$ cat src/rtl/match_ctrl.sv
// Match sequencer: frame divider, serve/play/point/match-end flow, scoring and physics gating.
// Optional pause support is compiled in with MATCH_CTRL_PAUSE_EN.
module match_ctrl #(
  parameter int CLK_DIV      = 1666667,
  parameter int SERVE_FRAMES = 90,
  parameter int POINT_FRAMES = 60,
  parameter int WIN_SCORE    = 7
) (
  input  logic       clk,
  input  logic       rst,
  input  logic       start_btn,
  input  logic       pause_btn,
  input  logic       phys_game_over,
  input  logic [1:0] phys_winner,
  input  logic       phys_valid,
  output logic       phys_en,
  output logic       phys_rst,
  output logic       frame_tick,
  output logic [3:0] p1_score,
  output logic [3:0] p2_score,
  output logic [1:0] match_winner,
  output logic [2:0] state,
  output logic [6:0] frames_left
);

  localparam int DW = (CLK_DIV > 1) ? $clog2(CLK_DIV) : 1;

  typedef enum logic [2:0] {
    S_IDLE      = 3'd0,
    S_SERVE     = 3'd1,
    S_PLAY      = 3'd2,
    S_POINT     = 3'd3,
    S_MATCH_END = 3'd4,
    S_PAUSED    = 3'd5
  } st_e;

  st_e           state_q, state_d;
  logic [DW-1:0] div_q, div_d;
  logic [6:0]    fl_q, fl_d;
  logic [3:0]    p1_q, p1_d, p2_q, p2_d;
  logic [1:0]    mw_q, mw_d;
  logic          en_q, en_d, prst_q, prst_d;
  logic          start_q, go_q;
  logic          start_edge, point_edge, point_ok;

  assign frame_tick = (div_q == DW'(CLK_DIV - 1));
  assign div_d      = frame_tick ? '0 : div_q + 1'b1;
  assign start_edge = start_btn & ~start_q;
  // game_over history only advances on valid strobes, so a held flag scores once
  assign point_edge = phys_valid & phys_game_over & ~go_q;
  assign point_ok   = point_edge & ((phys_winner == 2'd1) | (phys_winner == 2'd2));

`ifdef MATCH_CTRL_PAUSE_EN
  logic pause_q, pause_edge;
  assign pause_edge = pause_btn & ~pause_q;
  always_ff @(posedge clk or posedge rst)
    if (rst) pause_q <= 1'b0;
    else     pause_q <= pause_btn;
`else
  logic unused_pause;
  assign unused_pause = pause_btn;
`endif

  always_ff @(posedge clk or posedge rst) begin
    if (rst) begin
      state_q <= S_IDLE;
      div_q   <= '0;
      fl_q    <= '0;
      p1_q    <= '0;
      p2_q    <= '0;
      mw_q    <= '0;
      en_q    <= 1'b0;
      prst_q  <= 1'b1;
      start_q <= 1'b0;
      go_q    <= 1'b0;
    end else begin
      state_q <= state_d;
      div_q   <= div_d;
      fl_q    <= fl_d;
      p1_q    <= p1_d;
      p2_q    <= p2_d;
      mw_q    <= mw_d;
      en_q    <= en_d;
      prst_q  <= prst_d;
      start_q <= start_btn;
      if (phys_valid) go_q <= phys_game_over;
    end
  end

  always_comb begin
    state_d = state_q;
    fl_d    = fl_q;
    p1_d    = p1_q;
    p2_d    = p2_q;
    mw_d    = mw_q;
    case (state_q)
      S_IDLE: if (start_edge) begin
        p1_d    = '0;
        p2_d    = '0;
        mw_d    = '0;
        fl_d    = 7'(SERVE_FRAMES);
        state_d = S_SERVE;
      end
      S_SERVE: if (frame_tick) begin
        if (fl_q <= 7'd1) begin
          fl_d    = '0;
          state_d = S_PLAY;
        end else fl_d = fl_q - 7'd1;
      end
      S_PLAY: begin
        if (point_ok) begin
          if (phys_winner == 2'd1) p1_d = p1_q + 4'd1;
          else                     p2_d = p2_q + 4'd1;
          fl_d    = 7'(POINT_FRAMES);
          state_d = S_POINT;
        end
`ifdef MATCH_CTRL_PAUSE_EN
        else if (pause_edge) state_d = S_PAUSED;
`endif
      end
      S_POINT: if (frame_tick) begin
        if (fl_q <= 7'd1) begin
          fl_d = '0;
          if (p1_q == 4'(WIN_SCORE)) begin
            mw_d    = 2'd1;
            state_d = S_MATCH_END;
          end else if (p2_q == 4'(WIN_SCORE)) begin
            mw_d    = 2'd2;
            state_d = S_MATCH_END;
          end else begin
            fl_d    = 7'(SERVE_FRAMES);
            state_d = S_SERVE;
          end
        end else fl_d = fl_q - 7'd1;
      end
      S_MATCH_END: if (start_edge) state_d = S_IDLE;
`ifdef MATCH_CTRL_PAUSE_EN
      S_PAUSED: if (pause_edge) state_d = S_PLAY;
`endif
      default: state_d = S_IDLE;
    endcase
  end

  // phys_rst is registered from the next state so it lines up with the state it belongs to
  always_comb begin
    en_d   = frame_tick & (state_q == S_PLAY);
    prst_d = (state_d == S_IDLE) | (state_d == S_MATCH_END) |
             ((state_d == S_SERVE) & (state_q != S_SERVE));
  end

  assign phys_en      = en_q;
  assign phys_rst     = prst_q;
  assign p1_score     = p1_q;
  assign p2_score     = p2_q;
  assign match_winner = mw_q;
  assign state        = state_q;
  assign frames_left  = fl_q;

endmodule

$ cat config.mk
export PLATFORM = asap7
export DESIGN_NAME = match_ctrl
export DESIGN_NICKNAME = d
export VERILOG_FILES = /design/src/rtl/match_ctrl.sv
export SDC_FILE = /design/constraint.sdc
export NUM_CORES = 1
export LEC_CHECK = 0
export ABC_AREA = 1
export BUFFER_PORTS_ARGS = -buffer_cell BUFx4_ASAP7_75t_R
export CAP_MARGIN = 10
export CORE_ASPECT_RATIO = 2
export CORE_MARGIN = 1.2
export CORE_UTILIZATION = 45
export CORNER = TC
export CTS_BUF_LIST = BUFx4_ASAP7_75t_R BUFx8_ASAP7_75t_R
export CTS_CLUSTER_DIAMETER = 40
export DETAILED_ROUTE_END_ITERATION = 8
export MAX_ROUTING_LAYER = M5
export PLACE_DENSITY = 0.74
export SETUP_SLACK_MARGIN = 2.0
export SLEW_MARGIN = 20
export SYNTH_ARGS = -nofsm -noshare
export SYNTH_HDL_FRONTEND = slang
export SYNTH_SLANG_ARGS = --single-unit
$ cat constraint.sdc
# times in ps, capacitances in fF
create_clock -name clk -period 265 [get_ports clk]
set_input_delay 53 -clock clk [delete_from_list [all_inputs] [get_ports clk]]
set_output_delay 53 -clock clk [all_outputs]
set_load 10 [all_outputs]
$ cat asap7_excerpts/config.mk
# Some lines of asap7/config.mk
# The design's config.mk overrides what is set with ?=.
export DONT_USE_CELLS          = *x1p*_ASAP7* *xp*_ASAP7*
export DONT_USE_CELLS          += SDF* ICG*
export PLACE_DENSITY ?= 0.60
export MIN_ROUTING_LAYER       ?= M2
export MIN_CLK_ROUTING_LAYER   ?= M4
export MAX_ROUTING_LAYER       ?= M7
$ cat asap7_excerpts/tech.lef
# Some lines of asap7/lef/asap7_tech_1x_201209.lef
LAYER M2
  TYPE ROUTING ;
  DIRECTION HORIZONTAL ;
  WIDTH 0.018 ;
  PITCH 0.045 0.036 ;
END M2
LAYER M3
  TYPE ROUTING ;
  DIRECTION VERTICAL ;
  PITCH 0.036 ;
  WIDTH 0.018 ;
END M3
LAYER M4
  TYPE ROUTING ;
  DIRECTION HORIZONTAL ;
  PITCH 0.048 ;
  WIDTH 0.024 ;
END M4
LAYER M5
  TYPE ROUTING ;
  DIRECTION VERTICAL ;
  PITCH 0.048 ;
  WIDTH 0.024 ;
END M5
LAYER M6
  TYPE ROUTING ;
  DIRECTION HORIZONTAL ;
  PITCH 0.064 ;
  WIDTH 0.032 ;
END M6
LAYER M7
  TYPE ROUTING ;
  DIRECTION VERTICAL ;
  PITCH 0.064 ;
  WIDTH 0.032 ;
  TYPE ROUTING ;
  DIRECTION VERTICAL ;
END M7
# Some lines of asap7/lef/asap7sc7p5t_28_R_1x_220121a.lef
SITE asap7sc7p5t
  CLASS CORE ;
  SIZE 0.054 BY 0.270 ;
END asap7sc7p5t
$ cat asap7_excerpts/setRC.tcl
# Some lines of asap7/setRC.tcl
# kohm/um and fF/um, for estimates until the routed wires are extracted.
set_layer_rc -layer M2 -resistance 4.62311E-02 -capacitance 1.84542E-01
set_layer_rc -layer M3 -resistance 3.63251E-02 -capacitance 1.53955E-01
set_layer_rc -layer M4 -resistance 2.03083E-02 -capacitance 1.89434E-01
set_layer_rc -layer M5 -resistance 1.93005E-02 -capacitance 1.71593E-01
set_layer_rc -layer M6 -resistance 1.18619E-02 -capacitance 1.76146E-01
set_layer_rc -layer M7 -resistance 1.25311E-02 -capacitance 1.47030E-01
set_wire_rc -signal -resistance 3.23151E-02 -capacitance 1.73323E-01
set_wire_rc -clock -resistance 5.13971E-02 -capacitance 1.44549E-01
$ cat asap7_excerpts/cells.lib
/* Parts of the Liberty data used for synthesis and timing (excerpt, values as in the source). It
   holds, for a selection of cell families, the type with the most total area after synthesis of run
   1. Some cells of the worst setup path after layout of run 1 are included. Some of that path's
   arcs have their delay table, in full. All files have the units and conditions of the first. Other
   cells, attributes and tables are omitted. */
/* asap7/lib/NLDM/asap7sc7p5t_INVBUF_RVT_TT_nldm_220122.lib.gz */
library (asap7sc7p5t_INVBUF_RVT_TT_nldm_211120) {
  delay_model : table_lookup;
  capacitive_load_unit (1,ff);
  leakage_power_unit : "1pW";
  time_unit : "1ps";
  voltage_unit : "1V";
  nom_temperature : 25;
  nom_voltage : 0.7;
  operating_conditions (PVT_0P7V_25C) {
    process : 1;
    temperature : 25;
    voltage : 0.7;
  }
  lu_table_template (delay_template_7x7_x1) {
    variable_1 : input_net_transition;
    variable_2 : total_output_net_capacitance;
  }
  cell (BUFx6f_ASAP7_75t_R) {
    area : 0.1458;
    pin (Y) {
      direction : output;
      function : "A";
      max_capacitance : 184.32;
      timing () {
        related_pin : "A";
        timing_sense : positive_unate;
        timing_type : combinational;
        cell_fall (delay_template_7x7_x1) {
          index_1 ("5, 10, 20, 40, 80, 160, 320");
          index_2 ("2.88, 5.76, 11.52, 23.04, 46.08, 92.16, 184.32");
          values ( \
            "15.8558, 18.1043, 21.8641, 28.5753, 41.4033, 66.7055, 117.228", \
            "17.6858, 19.9362, 23.7036, 30.4251, 43.2495, 68.5685, 119.083", \
            "21.2604, 23.4789, 27.2467, 33.9522, 46.7578, 72.028, 122.543", \
            "27.2737, 29.6023, 33.501, 40.2615, 53.0502, 78.4474, 128.971", \
            "35.5785, 38.1133, 42.1747, 49.1103, 61.9839, 87.2891, 137.748", \
            "46.8189, 49.6562, 54.0969, 61.3466, 74.2953, 99.6163, 150.213", \
            "62.2754, 65.5446, 70.569, 78.3292, 91.6669, 116.761, 167" \
          );
        }
      }
    }
    pin (A) {
      direction : input;
      capacitance : 1.20287;
    }
  }
}
/* asap7/lib/NLDM/asap7sc7p5t_SEQ_RVT_TT_nldm_220123.lib */
library (asap7sc7p5t_SEQ_RVT_TT_nldm_220123) {
  cell (DFFASRHQNx1_ASAP7_75t_R) {
    area : 0.37908;
    leakage_power () {
      value : 288.555;
    }
    pin (QN) {
      direction : output;
      function : "IQN";
      max_capacitance : 46.08;
    }
    pin (CLK) {
      direction : input;
      capacitance : 0.462899;
    }
    pin (D) {
      direction : input;
      capacitance : 0.561679;
    }
    pin (RESETN) {
      direction : input;
      capacitance : 0.73979;
    }
    pin (SETN) {
      direction : input;
      capacitance : 1.07945;
    }
    ff (IQN,IQNN) {
      clear : "!SETN";
      clocked_on : "CLK";
      next_state : "!D";
      preset : "!RESETN";
    }
  }
}
/* asap7/lib/NLDM/asap7sc7p5t_SIMPLE_RVT_TT_nldm_211120.lib.gz */
library (asap7sc7p5t_SIMPLE_RVT_TT_nldm_211120) {
  lu_table_template (delay_template_7x7_x1) {
    variable_1 : input_net_transition;
    variable_2 : total_output_net_capacitance;
  }
  cell (NAND2x1_ASAP7_75t_R) {
    area : 0.08748;
    leakage_power () {
      value : 91.2355;
    }
    pin (Y) {
      direction : output;
      function : "(!A) + (!B)";
      max_capacitance : 46.08;
    }
    pin (A) {
      direction : input;
      capacitance : 0.990183;
    }
    pin (B) {
      direction : input;
      capacitance : 0.990331;
    }
  }
  cell (NOR2x1_ASAP7_75t_R) {
    area : 0.08748;
    leakage_power () {
      value : 82.0628;
    }
    pin (Y) {
      direction : output;
      function : "(!A * !B)";
      max_capacitance : 46.08;
      timing () {
        related_pin : "B";
        timing_sense : negative_unate;
        timing_type : combinational;
        cell_fall (delay_template_7x7_x1) {
          index_1 ("5, 10, 20, 40, 80, 160, 320");
          index_2 ("0.72, 1.44, 2.88, 5.76, 11.52, 23.04, 46.08");
          values ( \
            "7.43746, 9.9339, 14.7059, 24.0768, 42.7838, 80.1094, 154.764", \
            "9.06089, 11.5417, 16.4448, 25.7787, 44.5342, 81.8424, 156.466", \
            "11.6821, 14.8341, 19.867, 29.299, 48.0189, 85.2409, 159.968", \
            "15.2783, 19.5744, 26.2043, 36.3938, 55.0684, 92.5107, 166.811", \
            "20.1884, 25.9605, 35.1044, 48.7026, 69.7167, 107.044, 181.205", \
            "26.9752, 34.8514, 47.2917, 66.0905, 94.0984, 135.964, 210.14", \
            "36.3657, 47.0843, 63.6853, 89.4632, 127.108, 184.665, 268.804" \
          );
        }
      }
    }
    pin (A) {
      direction : input;
      capacitance : 1.00136;
    }
    pin (B) {
      direction : input;
      capacitance : 1.01718;
    }
  }
}
Word level (Yosys, flattened, before mapping). Index checks and enable logic that the tools add are counted.

Bits in latches: 0. Memories kept: 0. Bits in registers: 45. Logic and storage cells: 88. Memory bits (writable): 0. Input port bits: 8. Memory bits (read-only): 0. Output and inout bits: 23.

Equal/unequal tests: 20. Multiply operators: 0. Bitwise gates (word level): 11. Shifts and indexed selects: 0. Order comparisons: 1. Add/subtract/negate cells: 4. Reduce and logical (&&, ||, !) cells: 9. Multiplexer cells: 33. Divide/modulo/power cells: 0.

Operators by type and width (count): $mux 7 (8); $pmux 7 s4 (1); $mux 3 (9); $add 21x1->21 const B (1); $eq 21x21->1 const B (1); $mux 21 (1); $mux 4 (5); $pmux 4 s2 (2); $pmux 3 s5 (1); $ne 2x2->1 const B (7); $mux 2 (5); $reduce_and 5->1 (2); $add 4x1->4 const B (2); $eq 4x3->1 const B (2); $reduce_and 4->1 (2); $le 7x1->1 const B (1); $sub 7x1->7 const B (1); $and 1x1->1 (6); $eq 3x1->1 const B (2); $eq 3x2->1 const B (2); $eq 3x3->1 const B (2); $logic_not 3->1 (2); $pmux 2 s2 (1); $reduce_bool 2->1 (2); 7 further kinds (10).

Depth between registers and ports, before layout. Gate-level depths: netlist of run 1.

Depth after elaboration: 9. Gate-level depth with buffers: 10. Depth with buffers taken out: 9.

Worst setup path after synthesis of run 1. No wires, ideal clock.

Kind: register -> register. From: reg p1_q[2] (netlist: p1_score[2]). To: reg fl_q[3] (netlist: frames_left[3]). Path buffers: 0. Data arrival time: 271.1 ps. Data required time: 237.1 ps. Setup slack: -34.0 ps. Setup time: 27.9 ps. Cell stages (with the launch flop): 8. Clock period less this slack: 299.0 ps. Cell sequence: DFFASRHQNx1 -> INVx1 -> NAND2x1 -> NOR2x1 -> OR3x1 -> NOR2x1 -> NOR3x1 -> AOI21x1.

Word-level cells in the longest chain between the ends: 5.

Ends and longest elaborated chain: start, declared (line 40) `logic [3:0] p1_q, p1_d, p2_q, p2_d;`; start signal, assigned (line 80) `p1_q <= p1_d;`; $eq 4x3->1 (line 124) `if (p1_q == 4'(WIN_SCORE)) begin`; $mux 7 (line 124); $mux 7 (line 122) `if (fl_q <= 7'd1) begin`; $mux 7 (line 121) `S_POINT: if (frame_tick) begin`; $pmux 7 s4 (line 96) `case (state_q)`; end signal, assigned (line 79) `fl_q <= fl_d;`; end, declared (line 39) `logic [6:0] fl_q, fl_d;`.

Every way passes these cells. The select of a mux whose other input is x is not followed. A chain may end at the register's enable or synchronous reset.

Worst setup path in the final report of run 1.
From: reg div_q[2]. To: out frame_tick.

Word-level cells in the longest chain between the ends: 1.

Ends and longest elaborated chain: start, declared (line 38) `logic [DW-1:0] div_q, div_d;`; start signal, assigned (line 78) `div_q <= div_d;`; $eq 21x21->1 (line 46) `assign frame_tick = (div_q == DW'(CLK_DIV - 1));`; end, declared (line 18) `output logic frame_tick,`.

Every way passes these cells.

The excerpt's cells in the synthesized netlist of run 1.
Instances and area: DFFASRHQNx1 (count 45, area 17.059 sq um); NOR2x1 (count 51, area 4.461 sq um); NAND2x1 (count 39, area 3.412 sq um); BUFx6f (count 1, area 0.146 sq um); other types (26) (count 194, area 17.627 sq um); all cells (count 330, area 42.705 sq um).

Cell delays on the worst setup path of the routed design of run 1. With extracted wires. A load is pins plus wire; the timer also models wire resistance, so a delay can differ from the table's value at that load.

Kind: register -> output. Clock arrival at the launching flip-flop: 57.7 ps.

Arcs: DFFASRHQNx1 (pins CLK->QN, edges rise->fall, input wire delay 0.0 ps, slew at the input 26.5 ps, fanout 2, load 2.05 fF, arc delay 68.8 ps); INVx2 (pins A->Y, edges fall->rise, input wire delay 0.2 ps, slew at the input 32.9 ps, fanout 2, load 1.80 fF, arc delay 14.6 ps); NOR2x1 (pins B->Y, edges rise->fall, input wire delay 0.1 ps, slew at the input 16.6 ps, fanout 2, load 1.81 fF, arc delay 14.9 ps); NAND2x1 (pins B->Y, edges fall->rise, input wire delay 0.1 ps, slew at the input 22.3 ps, fanout 1, load 1.10 fF, arc delay 15.7 ps); NOR2x1 (pins B->Y, edges rise->fall, input wire delay 0.1 ps, slew at the input 20.1 ps, fanout 1, load 3.51 fF, arc delay 21.6 ps); NAND3x2 (pins A->Y, edges fall->rise, input wire delay 0.8 ps, slew at the input 30.8 ps, fanout 2, load 2.59 fF, arc delay 20.8 ps); INVx3 (pins A->Y, edges rise->fall, input wire delay 0.2 ps, slew at the input 24.4 ps, fanout 2, load 2.44 fF, arc delay 10.8 ps); BUFx6f (pins A->Y, edges fall->fall, input wire delay 0.3 ps, slew at the input 11.8 ps, fanout 1, load 10.19 fF, arc delay 22.9 ps).

Data arrival time: 250.6 ps. Data required time: 212.0 ps. Setup slack: -38.6 ps.

==> results of run 1 <==
routing by layer:
metal	routed length, um	share of wire	up-vias
M4	37	0.040	23
M1	-	-	1284
M5	30	0.033	0
M6	0	0	0
M2	256	0.28	1808
M3	591	0.65	105
M7	0	0	-
cell families (layout without fill, tap and decap cells):
| group | Yosys count | count (layout) | share of synthesized area |
|---|---|---|---|
| AO/OA/AOI/OAI | 59 | 59 | 0.149 |
| other | 1 | 45 | 0.00102 |
| buffers and inverters | 65 | 174 | 0.0775 |
| AND/OR/NAND/NOR | 148 | 148 | 0.328 |
| flip-flops | 45 | 45 | 0.399 |
| XOR/XNOR | 12 | 12 | 0.0451 |
layout make-up:
type                    count  area share
clock buffers               6      0.0103
clock inverters             2     0.00196
inverters                  59      0.0498
multi-input cells         219       0.394
flip-flops and latches     45       0.287
well taps                 100      0.0490
tie cells                  45      0.0331
repair buffers            107       0.175
worst max-delay path: cells and delay by family (launching register included):
kind / cells / cell delay, ps
simple gates: 4 / 73
flops: 1 / 69
buf+inv: 3 / 48
repair_timing:
| action | 4_1_cts | 5_1_grt |
|---|---|---|
| setup buffers | 10 | 11 |
| resized for setup | 16 | 14 |
| cloned | 0 | 0 |
| hold buffers | 0 | 0 |
| setup endpoints to repair | 16 | 32 |
| pin swaps | 6 | 18 |
state kept, by name (all words and copies together) (netlist names), 2 cells and up:
name and flops:
p2_score 4, p1_score 4, match_winner 2, div_q 21
state 3, frames_left 7
placed cells by master (no fill, tap or decap), types with 17 or more instances in the layout:
cell and instances:
BUFx3 69, INVx1 47, NOR2x1 45, DFFASRHQNx1 45, TIEHIx1 45, NAND2x1 35
BUFx4 31, OAI21x1 23, AND3x1 19, AO21x1 17
synthesized netlist by cell type, types with 4 or more instances:
| master | number | area, um^2 |
|---|---|---|
| AND3x1 | 21 | 1.84 |
| DFFASRHQNx1 | 45 | 17.1 |
| NAND2x1 | 39 | 3.41 |
| AOI21x1 | 12 | 1.40 |
| AND2x2 | 15 | 1.31 |
| AO21x1 | 17 | 1.49 |
| NOR3x1 | 5 | 0.802 |
| XOR2x2 | 10 | 1.60 |
| INVx1 | 54 | 2.36 |
| NAND3x1 | 5 | 0.802 |
| OA21x2 | 4 | 0.408 |
| OR3x1 | 4 | 0.350 |
| OAI21x1 | 23 | 2.68 |
| BUFx2 | 4 | 0.292 |
| NOR2x1 | 51 | 4.46 |
through the flow:
| stage | total power, W | cells | TNS (ps) | utilization | setup WS [ps] |
|---|---|---|---|---|---|
| floorplan | 0.000458 | 374 | -296 | - | -24.9 |
| global placement | 0.000550 | 557 | -57.2 | 0.608 | -11.5 |
| detailed placement | 0.000553 | 557 | -86.9 | 0.608 | -14.8 |
| CTS | 0.000671 | 575 | -196 | 0.634 | -38.6 |
| global route | 0.000699 | 583 | -202 | 0.647 | -48.7 |
| finish | 0.000677 | 583 | -109 | 0.647 | -38.6 |
worst max-delay path by stage:
stage | startpoint | slack, ps | to
after floorplan | state[1] | -25 | frames_left[4]
after global placement | state[1] | -11 | p1_score[2]
after detailed placement | state[1] | -15 | p1_score[1]
after CTS | div_q[2] | -39 | frame_tick
after global routing | div_q[2] | -49 | frame_tick
final | div_q[2] | -39 | frame_tick
power by group:
group          total [W]  switching, W  internal [W]
clock           0.000109     0.0000665     0.0000429
sequential      0.000192     0.0000201      0.000172
combinational   0.000376      0.000226      0.000150
total           0.000677      0.000312      0.000365
==> results.sh, run 1 <==
export IMPL_status="complete, but fails checks"
export IMPL_violations="setup timing"
export IMPL_cp_start_kind="register"
export IMPL_critPathMaxFanout=2
export IMPL_viasPerCell=5.52
export IMPL_wl_um=916
export IMPL_synth_flop_cell="DFFASRHQNx1"
export IMPL_syn_area_per_cell_um2=0.129
export IMPL_min_path_type="in2reg"
export IMPL_yosys_warnings=1
export IMPL_endpoint_kind="primary output"
export IMPL_whs_endpoint="start_q"
export IMPL_cts_clk_slew_worst_paths_ps=26
export IMPL_grt_pass1_wl_mm=1.47
export IMPL_placed_area_um2=55.9
export IMPL_ant_nets=0
export IMPL_cts_buffers=5
export IMPL_drv_cap=0
export IMPL_cp_required_ps=212
export IMPL_async_reset_ff_frac=1.00
export IMPL_grt_max_degree=24
export IMPL_wire_per_inst_um=1.57
export IMPL_layout_setup_ws_ps=-38.6
export IMPL_slew_headroom=0.652
export IMPL_io_pins=31
export IMPL_fp_dieArea_um2=150
export IMPL_grt_total_usage=0.0998
export IMPL_clk_latency_ps=58
export IMPL_fin_nets=490
export IMPL_multi_input_area_um2=23.4
export IMPL_vdd_drop_max_uv=3130
export IMPL_final_hold_viol_count=0
export IMPL_syn_to_final_growth_pct=39.2
export IMPL_rsz0062_at_grt="true"
export IMPL_criticalPathCategory="reg2out"
export IMPL_arrival_ps=251
export IMPL_cts_sinks=45
export IMPL_worstReg2RegEnd="frames_left[6]"
export IMPL_grt_util_m2=0.118
export IMPL_clock_fmax_ghz=3.29
export IMPL_hold_worst_slack_ps=2.80
export IMPL_tightest_slew_ps=111
export IMPL_worstRegToRegCells=9
export IMPL_first_global_vias=3291
export IMPL_gp_congestion=0.556
export IMPL_io_buffer_count=29
export IMPL_hpwl_um=743
export IMPL_holdPathStages=1
export IMPL_cts_tree="built"
export IMPL_die_h_um=16.2
export IMPL_floorplan_initialDensity=0.465
export IMPL_ys_seq_area_frac=0.399
export IMPL_rows=50
export IMPL_synthDistinctLibCells=30
export IMPL_fillCellCount=506
export IMPL_power_leakage_nw=57.0
export IMPL_first_pass_iters=2
export IMPL_r2r_start="div_q[6]"
export IMPL_cpMaxStageDelayCell="DFFASRHQNx1"
export IMPL_finalCritPeriodShare=1.15
export IMPL_vias=3220
export IMPL_slew_violations=0
export IMPL_synth_seq_cells=45
export IMPL_cts_root_buffer_cell="BUFx4"
export IMPL_use_m3=0.204
export IMPL_cts_htree_levels=2
export IMPL_reg2reg_setup_slack_ps=-14
export IMPL_skew_ps=4.10
export IMPL_core_area_um2=91.9
export IMPL_busiest_layer="M3"
export IMPL_max_stage_delay_ps=69
export IMPL_antenna_cells=0
export IMPL_drtIter0Drc=35
export IMPL_seq_area_um2=17.1
export IMPL_min_from="start_btn"
export IMPL_crit_chain="INVx2 -> NOR2x1 -> NAND2x1 -> NOR2x1 -> NAND3x2 -> INVx3 -> BUFx6f"
export IMPL_route_detailed_drc=0
export IMPL_die_w_um=9.29
export IMPL_setup_viol=8
export IMPL_clockBufferDepth=2
export IMPL_powerDensity_nw_per_um2=11400
export IMPL_grt_overflow_total=0
export IMPL_period_minus_slack_ps=304
export IMPL_design_area_um2=59.5
export IMPL_syn_instance_count=330
export IMPL_cp_common_cell="NOR2x1"
export IMPL_netlist_area_um2=42.7
export IMPL_drive_gt1_frac=0.373
export IMPL_use_m4=0.0134
(Power assumes the default switching activity.)
==> run 2: changes to the inputs <==
CELL_PAD_IN_SITES_DETAIL_PLACEMENT = 0   (was not set)
CELL_PAD_IN_SITES_GLOBAL_PLACEMENT = 1   (was not set)
CORE_UTILIZATION = 44   (was 45)
PLACE_DENSITY = 0.86   (was 0.74)
==> run 2 against run 1 <==
The flow still finishes with violations (setup timing); non-clock buffer count up 5; clock-buffer cell count up 1; hold slack better by 2.3 ps; maximum frequency down 1.0%; largest power group unchanged; power about the same; critical path depth unchanged; cell count up 1.0%; global-route usage up 0.24 points; first-iteration DRC count up 2.9%.
==> results.sh, run 2 (synthesis gave the netlist of run 1 again) <==
export IMPL_status="complete, but fails checks"
export IMPL_violations="setup timing"
export IMPL_cts_tree="built"
export IMPL_worstRegToRegCells=10
export IMPL_finalCritPeriodShare=1.16
export IMPL_largest_register_ffs=21
export IMPL_placed_area_um2=55.7
export IMPL_arrival_ps=254
export IMPL_gp_congestion=0.606
export IMPL_skew_ps=4.15
export IMPL_cts_clk_slew_worst_paths_ps=24
export IMPL_cts_sinks=45
export IMPL_route_detailed_drc=0
export IMPL_ant_nets=0
export IMPL_grt_overflow_total=0
export IMPL_grt_max_degree=24
export IMPL_first_pass_iters=4
export IMPL_vdd_drop_max_uv=3080
export IMPL_grt_total_usage=0.102
export IMPL_drive_gt1_frac=0.386
export IMPL_core_area_um2=95.2
export IMPL_powerDensity_nw_per_um2=11200
export IMPL_cp_start_kind="register"
export IMPL_endpoint_kind="primary output"
export IMPL_die_w_um=9.37
export IMPL_min_path_type="in2reg"
export IMPL_rsz0062_at_grt="true"
export IMPL_cts_htree_levels=2
export IMPL_viasPerCell=5.50
export IMPL_wl_m4_um=27
export IMPL_cts_buffers=5
export IMPL_fin_setup_tns_ps=-155
export IMPL_power_leakage_nw=59.7
export IMPL_cts_hold_buf=0
export IMPL_drv_cap=0
export IMPL_antenna_cells=0
export IMPL_design_area_um2=60.3
export IMPL_fillCellCount=538
export IMPL_layout_setup_ws_ps=-41.7
export IMPL_final_cells=589
export IMPL_syn_to_final_growth_pct=41.3
export IMPL_slew_headroom=0.671
export IMPL_rows=51
export IMPL_drtIter0Drc=36
export IMPL_io_buffer_count=29
export IMPL_first_global_vias=3316
export IMPL_tightest_slew_ps=105
export IMPL_fp_dieArea_um2=153
export IMPL_wire_per_inst_um=1.58
export IMPL_placed_cells=557
export IMPL_criticalPathCategory="reg2out"
export IMPL_clockBufferDepth=2
export IMPL_die_h_um=16.3
export IMPL_drt_m2_wl_um=274
export IMPL_io_pins=31
export IMPL_hpwl_um=739
export IMPL_layout_common_cells="72 x BUFx3, 46 x NOR2x1, 45 x DFFASRHQNx1, 45 x TIEHIx1, 43 x INVx1"
export IMPL_vias=3238
export IMPL_grt_pass1_wl_mm=1.52
export IMPL_final_common_cell="BUFx3"
export IMPL_regMostFlops="div_q"
export IMPL_floorplan_initialDensity=0.449
export IMPL_clk_latency_ps=57
export IMPL_period_minus_slack_ps=307
export IMPL_critPathMaxFanout=2
export IMPL_holdPathStages=1
export IMPL_wl_um=932
export IMPL_setup_viol=13
export IMPL_clock_fmax_ghz=3.26
export IMPL_final_hold_viol_count=0
export IMPL_wl_m3_um=602
export IMPL_slew_violations=0
export IMPL_fin_nets=495
export IMPL_cts_root_buffer_cell="BUFx4"
export IMPL_cp_required_ps=212
==> run 2: cell types whose count changed in the layout (fill, tap and decap cells not counted), sizes merged <==
cell,previous run,this run
BUF,113,119
INV,61,59
==> run 2: layout make-up <==
cell class | instances | area [um^2] | share of cell area
well taps | 102 | 2.97 | 0.0493
inverters | 59 | 3.05 | 0.0505
multi-input cells | 219 | 23.4 | 0.387
tie cells | 45 | 1.97 | 0.0326
repair buffers | 112 | 11.1 | 0.184
clock buffers | 7 | 0.787 | 0.0130
flip-flops and latches | 45 | 17.1 | 0.283
==> run 2: power by group <==
group	switching [W]	internal, W
combinational	0.000223	0.000145
clock	0.0000629	0.0000536
sequential	0.0000208	0.000172
==> run 2: path summary, 6_finish.rpt <==
kind                                    to  slack (ps)             from
hold / removal                     start_q           5        start_btn
min in group asynchronous        div_q[18]          18              rst
setup reg to reg            frames_left[0]         -21         div_q[2]
setup / recovery                frame_tick         -42         div_q[2]
max in group asynchronous          phys_en         167              rst
hold reg to reg            match_winner[1]          69  match_winner[1]
==> run 2: metal layers <==
layer | track usage | share of wire
M6 | - | 0
M3 | 0.210 | 0.65
M4 | 0.0144 | 0.029
M7 | - | 0
M2 | 0.122 | 0.29
M5 | 0.0236 | 0.028
==> run 2: worst max-delay path, cell delays in order, from the launching register on <==
cell	delay, ps
DFFASRHQNx1	70
INVx2	15
NOR2x1	15
NAND2x1	17
NOR2x1	22
NAND3x2	22
INVx3	10
BUFx6f	23
==> run 2: timing repair <==
item	CTS	global route
endpoints found under the setup margin	22	39
resized for setup	23	20
cloned	1	0
hold endpoints to repair	0	0
setup buffers	18	14
pin swaps	20	29
==> run 2: stage by stage <==
step	power, W	hold slack, ps	setup WS (ps)	util
floorplan	0.000458	42.6	-24.9	-
global placement	0.000549	67.8	-12.0	0.585
detailed placement	0.000552	68.3	-15.3	0.585
CTS	0.000677	3.14	-36.5	0.621
global route	0.000701	0.443	-51.8	0.634
finish	0.000677	5.08	-41.7	0.634
